$ cat src/rtl/adder_seq_pkg.sv
// Shared types and defaults for the adder operand sequencer.
// Optional build macro: OPERAND_ZEROIZE_EN.
package adder_seq_pkg;

  localparam int CHUNK_W_DEF = 16;
  localparam int OPW_DEF     = 64;
  localparam int ADD_LAT_DEF = 1;
  localparam int BEATS_DEF   = OPW_DEF / CHUNK_W_DEF;

  typedef enum logic [1:0] {
    LOAD_A,
    LOAD_B,
    WAIT,
    RESULT
  } state_e;

  function automatic int cnt_w(input int n);
    return (n > 1) ? $clog2(n) : 1;
  endfunction

  localparam int CNT_W_DEF = cnt_w(BEATS_DEF);

endpackage

$ cat src/rtl/adder_operand_sequencer_chunk_assembler.sv
// Operand register filled one chunk at a time by beat index.
// Optional build macro: OPERAND_ZEROIZE_EN (drives clr_i from the top).
module chunk_assembler #(
  parameter int W  = 64,
  parameter int CW = 16,
  parameter int IW = 2
) (
  input  logic          clk,
  input  logic          rst_n,
  input  logic          clr_i,
  input  logic          we_i,
  input  logic [IW-1:0] idx_i,
  input  logic [CW-1:0] data_i,
  output logic [W-1:0]  q_o
);

  localparam int N = W / CW;

  logic [W-1:0] q_q;

  always_ff @(posedge clk or negedge rst_n) begin
    if (!rst_n) begin
      q_q <= '0;
    end else if (clr_i) begin
      q_q <= '0;
    end else if (we_i) begin
      for (int k = 0; k < N; k++) begin
        if (idx_i == IW'(k)) begin
          q_q[k*CW +: CW] <= data_i;
        end
      end
    end
  end

  assign q_o = q_q;

endmodule

$ cat src/rtl/adder_operand_sequencer.sv
// Feeds chunked operands to an external adder and returns its result.
// Optional build macro: OPERAND_ZEROIZE_EN clears data after result handshake.
module adder_operand_sequencer
  import adder_seq_pkg::*;
#(
  parameter int CHUNK_W = CHUNK_W_DEF,
  parameter int OPW     = OPW_DEF,
  parameter int ADD_LAT = ADD_LAT_DEF
) (
  input  logic               clk,
  input  logic               rst_n,
  input  logic               in_valid,
  output logic               in_ready,
  input  logic [CHUNK_W-1:0] in_data,
  output logic [OPW-1:0]     add_a,
  output logic [OPW-1:0]     add_b,
  input  logic [OPW-1:0]     add_sum,
  input  logic               add_carry,
  output logic               res_valid,
  input  logic               res_ready,
  output logic [OPW-1:0]     res_sum,
  output logic               res_carry,
  output logic               busy
);

  localparam int BEATS = OPW / CHUNK_W;
  localparam int CW    = cnt_w(BEATS);
  localparam int WW    = cnt_w(ADD_LAT + 1);
  localparam logic [CW-1:0] LAST = CW'(BEATS - 1);
  localparam logic [WW-1:0] WEND = WW'(ADD_LAT);

  state_e           state_q;
  logic [CW-1:0]    beat_q;
  logic [WW-1:0]    wcnt_q;
  logic [OPW-1:0]   res_sum_q;
  logic             res_carry_q;
  logic             res_valid_q;
  logic             busy_q;
  logic             a_we;
  logic             b_we;
  logic             res_hs;
  logic             zclr;

  assign in_ready = (state_q == LOAD_A) || (state_q == LOAD_B);
  assign a_we     = (state_q == LOAD_A) && in_valid;
  assign b_we     = (state_q == LOAD_B) && in_valid;
  assign res_hs   = (state_q == RESULT) && res_ready;

`ifdef OPERAND_ZEROIZE_EN
  assign zclr = res_hs;
`else
  assign zclr = 1'b0;
`endif

  chunk_assembler #(
    .W (OPW),
    .CW(CHUNK_W),
    .IW(CW)
  ) u_asm_a (
    .clk   (clk),
    .rst_n (rst_n),
    .clr_i (zclr),
    .we_i  (a_we),
    .idx_i (beat_q),
    .data_i(in_data),
    .q_o   (add_a)
  );

  chunk_assembler #(
    .W (OPW),
    .CW(CHUNK_W),
    .IW(CW)
  ) u_asm_b (
    .clk   (clk),
    .rst_n (rst_n),
    .clr_i (zclr),
    .we_i  (b_we),
    .idx_i (beat_q),
    .data_i(in_data),
    .q_o   (add_b)
  );

  always_ff @(posedge clk or negedge rst_n) begin
    if (!rst_n) begin
      state_q     <= LOAD_A;
      beat_q      <= '0;
      wcnt_q      <= '0;
      res_sum_q   <= '0;
      res_carry_q <= 1'b0;
      res_valid_q <= 1'b0;
      busy_q      <= 1'b0;
    end else begin
      unique case (state_q)
        LOAD_A: begin
          if (in_valid) begin
            if (beat_q == LAST) begin
              beat_q  <= '0;
              state_q <= LOAD_B;
            end else begin
              beat_q <= beat_q + CW'(1);
            end
          end
        end
        LOAD_B: begin
          if (in_valid) begin
            if (beat_q == LAST) begin
              beat_q  <= '0;
              wcnt_q  <= '0;
              busy_q  <= 1'b1;
              state_q <= WAIT;
            end else begin
              beat_q <= beat_q + CW'(1);
            end
          end
        end
        WAIT: begin
          // sample only once the adder pipeline has drained the new operands
          if (wcnt_q == WEND) begin
            res_sum_q   <= add_sum;
            res_carry_q <= add_carry;
            res_valid_q <= 1'b1;
            state_q     <= RESULT;
          end else begin
            wcnt_q <= wcnt_q + WW'(1);
          end
        end
        RESULT: begin
          if (res_ready) begin
            beat_q      <= '0;
            res_valid_q <= 1'b0;
            busy_q      <= 1'b0;
            state_q     <= LOAD_A;
`ifdef OPERAND_ZEROIZE_EN
            res_sum_q   <= '0;
            res_carry_q <= 1'b0;
`endif
          end
        end
        default: state_q <= LOAD_A;
      endcase
    end
  end

  assign res_valid = res_valid_q;
  assign res_sum   = res_sum_q;
  assign res_carry = res_carry_q;
  assign busy      = busy_q;

endmodule
$ cat config.mk
export PLATFORM = asap7
export DESIGN_NAME = adder_operand_sequencer
export DESIGN_NICKNAME = d
export VERILOG_FILES = /design/src/rtl/adder_seq_pkg.sv /design/src/rtl/adder_operand_sequencer_chunk_assembler.sv /design/src/rtl/adder_operand_sequencer.sv
export SDC_FILE = /design/constraint.sdc
export NUM_CORES = 1
export LEC_CHECK = 0
export BUFFER_PORTS_ARGS = -buffer_cell BUFx2_ASAP7_75t_R
export CORE_ASPECT_RATIO = 2
export CORE_MARGIN = 2
export CORE_UTILIZATION = 45
export CORNER = WC
export CTS_CLUSTER_SIZE = 20
export DETAILED_ROUTE_END_ITERATION = 8
export PLACE_DENSITY = 0.74
export SYNTH_ARGS = -nofsm -noshare
export SYNTH_HDL_FRONTEND = slang
export SYNTH_SLANG_ARGS = --single-unit
$ cat constraint.sdc
# times in ps, capacitances in fF
create_clock -name clk -period 887 [get_ports clk]
set_clock_uncertainty 10 [all_clocks]
set_input_delay 133.05 -clock clk [delete_from_list [all_inputs] [get_ports clk]]
set_output_delay 133.05 -clock clk [all_outputs]
set_load 2 [all_outputs]
== Word level (Yosys, flattened, before mapping) ==
Cells that the tools add are included.

* $add $sub $neg: 2
* Eq/ne operators: 13
* Muxes and demuxes: 20
* Reductions and logical operators: 24

{| class="wikitable"
|+ Operators with widths
! operator !! count
|-
| AND reduction 2 bit || 9
|-
| two-way mux 2 bit || 8
|-
| AND reduction 3 bit || 3
|-
| == test 2 bit, second input constant || 4
|-
| inequality test 2 bit, second input constant || 4
|-
| one-hot mux 2 bit (4 select lines) || 1
|-
| nonzero test 2 bit || 4
|-
| two-way mux 1 bit || 7
|-
| inequality test 2 x 1 -> 1 bit, second input constant || 3
|-
| one-hot mux 1 bit (2 select lines) || 3
|-
| AND reduction 6 bit || 1
|-
| == test 2 x 1 -> 1 bit, second input constant || 2
|-
| logical NOT 2 bit || 2
|-
| one-hot mux 2 bit (2 select lines) || 1
|-
| AND reduction 4 bit || 1
|-
| adder 2 x 1 -> 2 bit, second input constant || 1
|-
| logical AND 1 bit || 2
|-
| OR reduction 2 bit || 1
|-
| adder 1 bit, second input constant || 1
|-
| logical OR 1 bit || 1
|}

* Bits in registers: 200
* Input bits: 85
* Output and inout port bits: 196
* Word-level logic and storage cells: 74

== Logic depth before layout (Yosys ltp) ==
Gate-level depths: netlist (run 1).

* Word-level depth: 4
* Mapped depth: 7
* Mapped depth without buffers: 4

== Cells and area by module ==
A second synthesis (run 1) with hierarchy kept.

* Cells, all modules: 1087
* Area total of the unflattened synthesis: 150.130 um^2

{| class="wikitable"
|+ Modules (own cells, without submodules)
! module !! instances !! cells an instance !! area an instance (um^2) !! sequential area each (um^2)
|-
| chunk_assembler || 2 || 379 || 50.520 || 24.261
|-
| adder_operand_sequencer || 1 || 329 || 49.091 || 27.294
|}

== Least setup slack after synthesis (run 1) ==
No wires, ideal clock.

* Kind: input -> register
* From: in in_valid
* To: reg u_asm_b.q_q[56] (netlist: u_asm_b.q_o[56])
* Library setup time: 34.0 ps
* Arrival time: 375.9 ps
* Required time: 843.0 ps
* Path slack: 467.1 ps
* Cell stages on the path: 7
* Buffers on the path: 3
* Path through: BUFx4f -> INVx2 -> OR5x1 -> BUFx6f -> BUFx6f -> NAND2x1 -> OA21x2

* Word-level cells in the longest chain between the ends: 2

{| class="wikitable"
|+ Ends and longest elaborated chain
! element !! line !! RTL
|-
| start, declared || adder_operand_sequencer.sv:12 || <nowiki>input logic in_valid,</nowiki>
|-
| logical AND 1 bit || adder_operand_sequencer.sv:46 || <nowiki>assign b_we = (state_q == LOAD_B) && in_valid;</nowiki>
|-
| AND reduction 2 bit (no source line) || -- ||
|-
| end signal, assigned by index || adder_operand_sequencer_chunk_assembler.sv:29 || <nowiki>q_q[k*CW +: CW] <= data_i;</nowiki>
|-
| end, declared || adder_operand_sequencer_chunk_assembler.sv:19 || <nowiki>logic [W-1:0] q_q;</nowiki>
|}

Every way passes these cells.
A chain may end at the register's enable or synchronous reset.

== Worst setup path after layout (run 1) ==
* From: reg state_q[1]
* To: reg u_asm_b.q_q[58] (netlist: u_asm_b.q_o[58])

* Word-level cells in the longest chain between the ends: 3

{| class="wikitable"
|+ Ends and longest elaborated chain
! element !! line !! RTL
|-
| start, declared || adder_operand_sequencer.sv:32 || <nowiki>state_e state_q;</nowiki>
|-
| start signal, assigned || adder_operand_sequencer.sv:85 || <nowiki>state_q <= LOAD_A;</nowiki>
|-
| start signal, assigned || adder_operand_sequencer.sv:98 || <nowiki>state_q <= LOAD_B;</nowiki>
|-
| start signal, assigned || adder_operand_sequencer.sv:110 || <nowiki>state_q <= WAIT;</nowiki>
|-
| == test 2 x 1 -> 1 bit || adder_operand_sequencer.sv:46 ||
|-
| logical AND 1 bit || adder_operand_sequencer.sv:46 ||
|-
| AND reduction 2 bit (no source line) || -- ||
|}

Every way passes these cells.

==> key figures, run 1 <==
Outcome
  – Outcome: finished clean

STA
  – Max Fclk: 1.82 GHz
  – Pin slew with the least headroom to its limit: 249 ps
  – Final setup violation count: 0
  – Fin crit share: 61.9%
  – Tmin final: roughly 550 ps
  – RSZ-0062 raised after global routing: no
  – Sum Neg Setup Slack: 0 ps
  – Max-slew headroom: between 20 and 25%
  – Final hold vios: 0
  – Max-slew violation total from the final report: 0

Drt
  – M4 wire len: about 460 um
  – Drt pass-1 iters: 4
  – Via-to-Cell Ratio: around 6.0
  – Post-route M2 wirelength: between 1000 and 1500 um
  – DR WL M3: around 1500 um
  – 1st-iter DRT viols: 203
  – Via Count: around 9,000
  – Final wirelength: between 3000 and 4000 um
  – Number of remaining DRC errors: 0
  – Remaining antenna violation count after routing: 0
  – Wire length per cell: 2.12 um

Clocking
  – Post-CTS Setup Inserts: 0
  – Clock buffer depth: 2
  – Cts hold-fix bufs: 0
  – Worst-path clk slew: between 15 and 20 ps
  – TritonCTS Buffers: 17
  – # H-tree levels: 4
  – CTS sink count: 200
  – Clock latency at the later pin of the worst-skew pair: roughly 110 ps
  – CTS tree: done
  – Root Driver: BUFx8
  – Post_cts resized: 0

Pwr
  – Net switching power: between 0.3 and 0.4 mW
  – Max IR drop VDD: roughly 2 mV
  – Clock power frac: between 10% and 20%
  – Comb power frac: 42.0%
  – Seq pwr share: 39.2%
  – Sw Share: between 30% and 40%
  – PwrDens: between 6000 and 7000 mW/mm2
  – Internal: around 0.71 mW
  – Leakage power: 1490 nW

Logic synthesis
  – Post-synthesis sequential area ratio: around 60%
  – Post-synth top cells: DFFASRHQNx1, INVx1, AO21x1
  – Gate Count Post-Synth: ~860
  – Post-synth top area cell: DFFASRHQNx1
  – Synth top area share: ~60%
  – Post-synth ARST share: 100%
  – Avg Cell Area, Syn: around 0.15 um2
  – #FFs+latches synth: 200
  – YS warnings: 1
  – Unique masters post-synth: 25
  – Most frequent cell after synthesis: DFFASRHQNx1
  – Post-synthesis cell area: about 130 um2
  – Synth Flop Type: DFFASRHQNx1
  – Main area contributors after synthesis: DFFASRHQNx1, AO21x1, INVx1, NOR2x1, AND2x2

Worst setup path
  – R2R Setup Slk: around 340 ps
  – Critical Path Stages: 5
  – CP endpoint kind: flip-flop
  – Worst setup path endpoint: u_asm_b.q_o[58]
  – Reg2reg path depth: 5
  – Critical path buffers and inverters: 2
  – Slowest stage cell on the critical path: OR5x1
  – Reg2Reg Capture Point: u_asm_b.q_o[58]
  – Slowest stage delay, CP: 143 ps
  – CP arrival: about 620 ps
  – Worst r2r src: state_q[1]
  – Top cell family by delay on the critical path: simple AND/OR/NAND/NOR gates
  – Crit Path Class: flip-flop to flip-flop
  – Worst-path maximum fanout: 22
  – Crit-path cells: INVx2, OR5x1, BUFx2, NAND2x1, OA21x2
  – CP Launch Point: state_q[1]
  – Worst Path Required: 957 ps
  – Startpoint Class: flip-flop

Floorplanning
  – Die X: roughly 16 um
  – Row cnt: a little under 90
  – I/O Pins: around 280
  – Die area: ~440 um2
  – Chip Height: 27.7 um
  – Core footprint: about 280 um2
  – Starting Density: 45.8%

Layout
  – Fillers: between 1,500 and 2,000
  – Area Overhead vs Synth: 29.8%
  – Layout cell share with drive strength beyond 1: approximately a third
  – Register area: about 76 um2
  – Multi-input gate area in the final layout: 37.5 um2
  – # diodes: 0
  – Non-Filler Instances: 1,505
  – Fin nets: between 1,000 and 1,500

Placed design
  – IO buf count: between 200 and 300
  – Dpl cells: about 1,500
  – Global placement routability congestion: between 0.5 and 0.6
  – Post-DP HPWL: ~2400 um

Global route
  – Largest net degree at the start of global routing: 80
  – First-pass GRT wire length: 4770 um
  – Total grt overflow: 0
  – Gr usage total: 8.78%
  – Vias in the first global route: 8,234

Flow run
  – Max capacitance violation total: 0

Worst hold path
  – Hold Path Class: input port to asynchronous set/reset pin
-- logic make-up (layout without fill, tap and decap cells) --
group / after synthesis / count (layout) / synth area share [%]
buffers and inverters: 246 / 519 / 10.4
AND/OR/NAND/NOR: 209 / 209 / 14.8
AO/OA/AOI/OAI: 202 / 202 / 14.8
flip-flops: 200 / 200 / 59.9
other: 1 / 200 / 0.0346
XOR/XNOR: 1 / 1 / 0.127
-- cell type report --
cell class / count / area share [%]
Timing Repair Buffer: 287 / 12.9
Inverter: 201 / 5.38
Clock buffer: 27 / 4.10
Tie cell: 200 / 5.33
Sequential cell: 200 / 46.2
Multi-Input combinational cell: 412 / 22.8
Clock inverter: 4 / 0.222
Tap cell: 174 / 3.09
-- per-stage QoR --
step	area (um2)	setup slack [ps]	utilization, %	hold slack (ps)	power, mW
floorplan	135	467	-	69.7	0.733
global placement	157	325	56.8	74.6	0.882
detailed placement	157	318	56.8	75.4	0.887
CTS	164	343	59.4	14.7	1.09
global route	164	318	59.4	10.5	1.13
finish	164	338	59.4	14.9	1.09
-- power groups by stage --
stage               combinational, mW  sequential, mW  clock, mW
global route                    0.485           0.431      0.214
global placement                0.455           0.427          0
finish                          0.456           0.425      0.204
CTS                             0.462           0.425      0.207
floorplan                       0.315           0.418          0
detailed placement              0.460           0.427          0
-- worst min path at each step --
stage                   start           to  cells after the start
finish                  rst_n  res_sum[28]                      1
global placement         busy         busy                      1
floorplan                busy         busy                      1
CTS                     rst_n  res_sum[23]                      1
global route            rst_n  res_sum[28]                      1
detailed placement  res_valid    res_valid                      1
-- cell usage in the layout, fill, tap and decap left out, drive strengths merged, types with 3 or more instances in the layout --
cell,instances
NOR2,80
OR5,3
DFFASRHQN,200
TIEHI,200
AND3,3
AO21,146
BUF,314
AND4,4
OA21,49
INV,205
NAND2,49
AND2,66
-- worst register-to-register path: stages (launching register included) --
cell	delay, ps
DFFASRHQNx1	133
INVx2	43
OR5x1	143
BUFx2	107
NAND2x1	41
OA21x2	37
-- metal layers --
| layer | part of all wire (%) | GRT usage, % |
|---|---|---|
| M4 | 14 | 5.14 |
| M7 | 0 | 0 |
| M5 | 5.5 | 3.53 |
| M2 | 33 | 17.7 |
| M3 | 47 | 17.0 |
| M6 | 0 | 0 |
-- sequential cells by signal, summed over array words and instances (netlist names) --
signal / cells
u_asm_b.q_o: 64
busy: 1
wcnt_q: 1
beat_q: 2
state_q: 2
res_carry: 1
res_valid: 1
u_asm_a.q_o: 64
res_sum: 64
No activity file was read; power rests on OpenSTA's default activity.
==> run 2: changes to the inputs <==
Clock period 887 ps to 513 ps, I/O delays scaled along.
==> run 2 against run 1 <==
Final cell count is 1.0% higher. Non-clock buffer count grew 14. Sequential cell count unchanged. Sequential power up 72%. Fmax rose by 23%. Critical endpoint is now res_sum[35]. Design area is 1.2% higher. Global-route usage is 0.21 points higher. Setup slack worse by 270 ps. Count of clock-buffer cells in the layout is 5 lower. Core utilization rose by 0.70 points. Worst hold slack lost 9.7 ps. Sequential share of layout area down 0.53 points.
==> key figures, run 2 (same netlist as run 1, synthesis figures left out) <==
Drt
  – 1st-iter DRT viols: 236 (was 203)
  – Drt pass-1 iters: 4 (unchanged)
  – Wire length per cell: 2.15 um (was 2.12 um)
  – Remaining antenna violation count after routing: 0 (unchanged)
  – Final wirelength: 3260 um (was 3200 um)
  – Via-to-Cell Ratio: 5.92 (was 5.98)
  – Number of remaining DRC errors: 0 (unchanged)
  – Via Count: 8,997 (was 9,001)

Worst setup path
  – CP arrival: 517 ps (was 618 ps)
  – Crit Path Class: flip-flop to flip-flop (unchanged)
  – Crit-path cells: INVx1, OR3x1, BUFx3, AO21x1 (was INVx2, OR5x1, BUFx2, NAND2x1, OA21x2)
  – Top cell family by delay on the critical path: buffers and inverters (was simple AND/OR/NAND/NOR gates)
  – Slowest stage delay, CP: 125 ps (was 143 ps)
  – R2R Setup Slk: 66 ps (was 338 ps)
  – Startpoint Class: flip-flop (unchanged)
  – Worst Path Required: 583 ps (was 957 ps)
  – Critical path buffers and inverters: 2 (unchanged)
  – Slowest stage cell on the critical path: DFFASRHQNx1 (was OR5x1)
  – Reg2Reg Capture Point: res_sum[35] (was u_asm_b.q_o[58])
  – Worst-path maximum fanout: 40 (was 22)
  – CP endpoint kind: flip-flop (unchanged)
  – Worst r2r src: state_q[0] (was state_q[1])
  – Reg2reg path depth: 4 (was 5)

STA
  – Max-slew headroom: 30.6% (was 22.2%)
  – RSZ-0062 raised after global routing: no (unchanged)
  – Sum Neg Setup Slack: 0 ps (unchanged)
  – Fin crit share: 87.1% (was 61.9%)
  – Pin slew with the least headroom to its limit: 222 ps (was 249 ps)
  – Tmin final: 447 ps (was 549 ps)
  – Final hold vios: 0 (unchanged)
  – Max-slew violation total from the final report: 0 (unchanged)
  – Final setup violation count: 0 (unchanged)
  – Worst setup margin: 66.4 ps (was 338 ps)
  – Max Fclk: 2.24 GHz (was 1.82 GHz)

Floorplanning
  – Starting Density: 45.8% (unchanged)
  – Core footprint: 277 um2 (unchanged)
  – I/O Pins: 281 (unchanged)
  – Die X: 15.9 um (unchanged)
  – Die area: 439 um2 (unchanged)
  – Chip Height: 27.7 um (unchanged)
  – Row cnt: 87 (unchanged)

Placed design
  – IO buf count: 280 (unchanged)
  – Global placement routability congestion: 0.581 (was 0.568)
  – Pre-CTS setup slack: 76.9 ps (was 318 ps)
  – Post-DP HPWL: 2510 um (was 2440 um)

Pwr
  – Leakage power: 1540 nW (was 1490 nW)
  – Max IR drop VDD: 3.38 mV (was 1.96 mV)
  – PwrDens: 11,300 mW/mm2 (was 6610 mW/mm2)

Clocking
  – Worst-path clk slew: 22 ps (was 20 ps)
  – Post_cts resized: 0 (unchanged)
  – Clock latency at the later pin of the worst-skew pair: 116 ps (was 115 ps)
  – CTS tree: done (unchanged)
  – Clock buffer depth: 2 (unchanged)
  – # H-tree levels: 4 (unchanged)
  – TritonCTS Buffers: 17 (unchanged)
  – CTS sink count: 200 (unchanged)
  – Root Driver: BUFx8 (unchanged)

Global route
  – Total grt overflow: 0 (unchanged)
  – First-pass GRT wire length: 4870 um (was 4770 um)
  – Vias in the first global route: 8,366 (was 8,234)
  – Largest net degree at the start of global routing: 66 (was 80)
  – Gr usage total: 8.99% (was 8.78%)

Layout
  – Area Overhead vs Synth: 31.3% (was 29.8%)
  – Fin nets: 1,418 (was 1,404)
  – Commonest non-fill, non-tap cell in the layout: BUFx2 (unchanged)
  – # diodes: 0 (unchanged)
  – Layout cell share with drive strength beyond 1: 34.0% (was 33.3%)
  – Commonest cells after routing, fill and taps aside: BUFx2, DFFASRHQNx1, TIEHIx1 (unchanged)

Flow run
  – Max capacitance violation total: 0 (unchanged)

Outcome
  – Outcome: finished clean (unchanged)

Worst hold path
  – Hold Path Sink: res_sum[49]
  – Hold wc startpoint: add_sum[49]
  – Hold Path Class: input port to flip-flop (was input port to asynchronous set/reset pin)
  – Hold Crit Depth: 3
-- run 2: cell types whose count changed in the layout (fill, tap and decap cells not counted), sizes merged --
| cell | previous run | this run |
|---|---|---|
| BUF | 314 | 323 |
| CKINVDC | 0 | 2 |
| INV | 205 | 209 |
-- run 2: how the worst max path moves through the flow --
stage,to,startpoint,cells past startpoint
after floorplan,u_asm_b.q_o[56],state_q[1],7
after global placement,res_sum[35],state_q[0],4
after detailed placement,res_sum[35],state_q[0],4
after CTS,res_sum[35],state_q[0],4
after global routing,res_sum[35],state_q[0],4
final,res_sum[35],state_q[0],4
-- run 2: layout make-up --
| cell class | count | area (um2) |
|---|---|---|
| Fill cell | 1502 | 110 |
| Tap cell | 174 | 5.07 |
| Clock buffer | 22 | 6.17 |
| Sequential cell | 200 | 75.8 |
| Multi-Input combinational cell | 412 | 37.5 |
| Inverter | 201 | 8.84 |
| Timing Repair Buffer | 301 | 22.6 |
| Tie cell | 200 | 8.75 |
| Clock inverter | 10 | 1.41 |
-- run 2: stage by stage --
step	utilization (%)	total power, mW	cell area (um2)	hold slack [ps]	instances
final	60.1	1.88	166	5.19	1520
after floorplan	-	1.27	135	38.7	1058
after detailed placement	57.3	1.54	158	74.2	1484
after CTS	60.1	1.90	166	1.52	1520
after global routing	60.1	1.96	166	0.0862	1520
after global placement	57.3	1.53	158	73.9	1484
-- run 2: per-layer routing --
metal,global-route usage [%],wire length [um],vias to the layer above
M3,17.8,1540,639
M1,-,-,3321
M4,5.24,453,135
M6,0,0,0
M5,3.41,169,2
M7,0,0,-
M2,17.8,1090,4900
-- run 2: timing repair --
action                                  in CTS  in global routing
hold buffers                                 4                  0
setup buffers                                0                  0
endpoints found under the setup margin       0                  0
endpoints found under the hold margin       79                  0
-- run 2: worst min-delay path, stage by stage --
cell and delay, ps:
BUFx2 23, AND2x2 28, AO21x1 26
-- run 2: where the power goes --
| group | switching (mW) | internal (mW) | leakage, nW |
|---|---|---|---|
| Clock | 0.148 | 0.209 | 150 |
| Combinational | 0.402 | 0.391 | 898 |
| Sequential | 0.108 | 0.624 | 489 |
==> run 3: changes to the inputs <==
Settings changed: ABC_AREA set to 1, CTS_CLUSTER_DIAMETER set to 15.
==> run 3 against run 2 <==
Combinational power is 5.2% higher. Core utilization is 2.1 points higher. Sequential cell count stayed put. Die area is 3.0% higher. Power is 1.2% lower. Count of clock-buffer cells in the layout is 3 lower. Register-to-register slack hardly changed. Setup slack better by 0.51 ps. Critical path depth is 2 higher. Final cell count is 6.8% higher. Global-route usage is 0.10 points lower. Sequential share of layout area is 2.8 points lower. Largest cell class unchanged.
==> key figures, run 3 <==
Worst setup path
  – Startpoint Class: flip-flop (unchanged)
  – Reg2Reg Capture Point: res_sum[44] (was res_sum[35])
  – R2R Setup Slk: 67 ps (was 66 ps)
  – Crit-path cells: BUFx2, INVx2, AND3x1, BUFx6f, NOR2x1, AO21x1 (was INVx1, OR3x1, BUFx3, AO21x1)
  – CP endpoint kind: flip-flop (unchanged)
  – Crit Path Class: flip-flop to flip-flop (unchanged)
  – Slowest stage delay, CP: 105 ps (was 125 ps)
  – Reg2reg path depth: 6 (was 4)
  – Worst r2r src: state_q[1] (was state_q[0])
  – Slowest stage cell on the critical path: DFFASRHQNx1 (unchanged)
  – Worst-path maximum fanout: 45 (was 40)
  – Critical path buffers and inverters: 3 (was 2)
  – Top cell family by delay on the critical path: buffers and inverters (unchanged)
  – Worst Path Required: 606 ps (was 583 ps)
  – CP arrival: 540 ps (was 517 ps)

Worst hold path
  – Hold Crit Depth: 3 (unchanged)
  – Hold Path Sink: res_sum[9] (was res_sum[49])
  – Hold wc startpoint: add_sum[9] (was add_sum[49])
  – Hold Path Class: input port to flip-flop (unchanged)

Clocking
  – Cts hold-fix bufs: 69 (was 4)
  – Clock buffer depth: 2 (unchanged)
  – Post_cts resized: 0 (unchanged)
  – Post-CTS Setup Inserts: 0 (unchanged)
  – Worst-path clk slew: 24 ps (was 22 ps)
  – CTS sink count: 200 (unchanged)
  – CTS tree: done (unchanged)
  – Clock latency at the later pin of the worst-skew pair: 116 ps (about the same)
  – # H-tree levels: 4 (unchanged)
  – TritonCTS Buffers: 17 (unchanged)
  – Root Driver: BUFx8 (unchanged)

Logic synthesis
  – Avg Cell Area, Syn: 0.149 um2 (was 0.147 um2)
  – YS warnings: 1 (unchanged)
  – #FFs+latches synth: 200 (unchanged)
  – Post-synthesis sequential area ratio: 57.7% (was 59.9%)
  – Unique masters post-synth: 20 (was 25)
  – Fraction of the mapped netlist area in compound gates: 16.2% (was 14.8%)
  – Post-synth top cells: INVx1, DFFASRHQNx1, NAND2x1 (was DFFASRHQNx1, INVx1, AO21x1)
  – Main combinational cell family by area after synthesis: compound AO/OA/AOI/OAI gates (was simple AND/OR/NAND/NOR gates)
  – Synth top area share: 57.7% (was 59.9%)
  – Post-synthesis cell area: 131 um2 (was 127 um2)
  – XOR/XNOR Fraction of Synth Area: 0% (was 0.127%)
  – Synth Flop Type: DFFASRHQNx1 (unchanged)
  – Area share of and/or/nand/nor cells after synthesis: 15.6% (was 14.8%)
  – Post-synth ARST share: 100% (unchanged)
  – Adder-cell share of the synthesized area: 0% (unchanged)
  – Most frequent cell after synthesis: INVx1 (was DFFASRHQNx1)
  – Post-synth top area cell: DFFASRHQNx1 (unchanged)
  – Main area contributors after synthesis: DFFASRHQNx1, OAI21x1, NAND2x1, INVx1, NOR2x1 (was DFFASRHQNx1, AO21x1, INVx1, NOR2x1, AND2x2)
  – Gate Count Post-Synth: 881 (was 859)

STA
  – Worst setup margin: 66.9 ps (was 66.4 ps)
  – Max Fclk: 2.24 GHz (about the same)
  – Pin slew with the least headroom to its limit: 209 ps (was 222 ps)
  – Final hold vios: 0 (unchanged)
  – RSZ-0062 raised after global routing: no (unchanged)
  – Fin crit share: 87.0% (was 87.1%)
  – Max-slew violation total from the final report: 0 (unchanged)
  – Sum Neg Setup Slack: 0 ps (unchanged)
  – Final setup violation count: 0 (unchanged)
  – Tmin final: 446 ps (was 447 ps)
  – Max-slew headroom: 34.6% (was 30.6%)

Flow run
  – Max capacitance violation total: 0 (unchanged)

Drt
  – Via-to-Cell Ratio: 5.85 (was 5.92)
  – DR WL M3: 1550 um (was 1540 um)
  – Wire length per cell: 2.04 um (was 2.15 um)
  – 1st-iter DRT viols: 289 (was 236)
  – Number of remaining DRC errors: 0 (unchanged)
  – Drt pass-1 iters: 4 (unchanged)
  – Via Count: 9,498 (was 8,997)
  – Final wirelength: 3320 um (was 3260 um)
  – Remaining antenna violation count after routing: 0 (unchanged)
  – M4 wire len: 484 um (was 453 um)
  – Post-route M2 wirelength: 1140 um (was 1090 um)

Layout
  – Layout cell share with drive strength beyond 1: 29.2% (was 34.0%)
  – # diodes: 0 (unchanged)
  – Non-Filler Instances: 1,624 (was 1,520)
  – Commonest non-fill, non-tap cell in the layout: BUFx2 (unchanged)
  – Fillers: 1,484 (was 1,502)
  – Area Overhead vs Synth: 34.9% (was 31.3%)
  – Commonest cells after routing, fill and taps aside: BUFx2, INVx1, DFFASRHQNx1, TIEHIx1, NAND2x1 (was BUFx2, DFFASRHQNx1, TIEHIx1)
  – Fin nets: 1,520 (was 1,418)

Placed design
  – IO buf count: 280 (unchanged)
  – Dpl cells: 1,523 (was 1,484)
  – Global placement routability congestion: 0.567 (was 0.581)
  – Pre-CTS setup slack: 75.5 ps (was 76.9 ps)
  – Post-DP HPWL: 2540 um (was 2510 um)

Floorplanning
  – Row cnt: 88 (was 87)
  – Core footprint: 285 um2 (was 277 um2)
  – Die area: 453 um2 (was 439 um2)
  – Starting Density: 46.1% (was 45.8%)
  – Chip Height: 28.2 um (was 27.7 um)
  – I/O Pins: 281 (unchanged)
  – Die X: 16.1 um (was 15.9 um)

Global route
  – Vias in the first global route: 8,708 (was 8,366)
  – Gr usage total: 8.88% (was 8.99%)
  – Total grt overflow: 0 (unchanged)
  – Largest net degree at the start of global routing: 55 (was 66)
  – First-pass GRT wire length: 5070 um (was 4870 um)

Outcome
  – Outcome: finished clean (unchanged)

Pwr
  – PwrDens: 10,500 mW/mm2 (was 11,300 mW/mm2)
  – Max IR drop VDD: 3.06 mV (was 3.38 mV)
  – Leakage power: 1600 nW (was 1540 nW)
[run 3: power by group]
group          switching, mW  internal, mW  leakage, nW
Sequential            0.0767         0.596          455
Clock                  0.153         0.200          147
Combinational          0.479         0.355         1000
[run 3: how the worst max path moves through the flow]
stage / start / endpoint / slack, ps / cells after the start
2_1_floorplan: state_q[1] / u_asm_b.q_o[51] / 95 / 7
3_3_place_gp: state_q[1] / res_sum[39] / 85 / 5
4_1_cts: state_q[1] / res_sum[45] / 69 / 5
3_5_place_dp: state_q[1] / res_sum[45] / 75 / 5
5_1_grt: state_q[1] / res_sum[37] / 55 / 6
6_report: state_q[1] / res_sum[44] / 67 / 6
[run 3: area by class of cell]
| class | instances | area [um2] | area share [%] |
|---|---|---|---|
| tie | 200 | 8.75 | 4.94 |
| clock buffer | 19 | 5.72 | 3.22 |
| tap | 176 | 5.13 | 2.90 |
| multi-input combinational | 423 | 41.8 | 23.6 |
| sequential | 200 | 75.8 | 42.8 |
| timing repair buffer | 376 | 28.5 | 16.1 |
| clock inverter | 13 | 2.10 | 1.18 |
| inverter | 217 | 9.52 | 5.37 |
[run 3: routing by layer]
layer	GRT usage [%]	part of all wire (%)	vias up
M4	5.12	15	118
M1	-	-	3510
M7	0	0	-
M2	18.6	34	5165
M6	0	0	0
M5	2.94	4.1	0
M3	17.2	47	705
[run 3: worst min-delay path, delay by kind of cell]
kind,cells,cell delay [ps]
AO/OA/AOI/OAI,1,30
buffers and inverters,2,49
[run 3: logic make-up (layout without fill, tap and decap cells)]
family / Yosys count / after routing
buffers and inverters: 257 / 625
other: 1 / 200
flip-flops: 200 / 200
AO/OA/AOI/OAI: 200 / 200
AND/OR/NAND/NOR: 223 / 223
[run 3: through the flow]
stage / util [%] / power [mW] / instance area (um2) / hold WS [ps]
3_5_place_dp: 57.7 / 1.51 / 164 / 76.5
5_1_grt: 62.2 / 1.94 / 177 / 0.345
6_report: 62.2 / 1.86 / 177 / 3.91
4_1_cts: 62.2 / 1.87 / 177 / 3.17
3_3_place_gp: 57.7 / 1.50 / 164 / 75.2
2_1_floorplan: - / 1.24 / 140 / 38.7
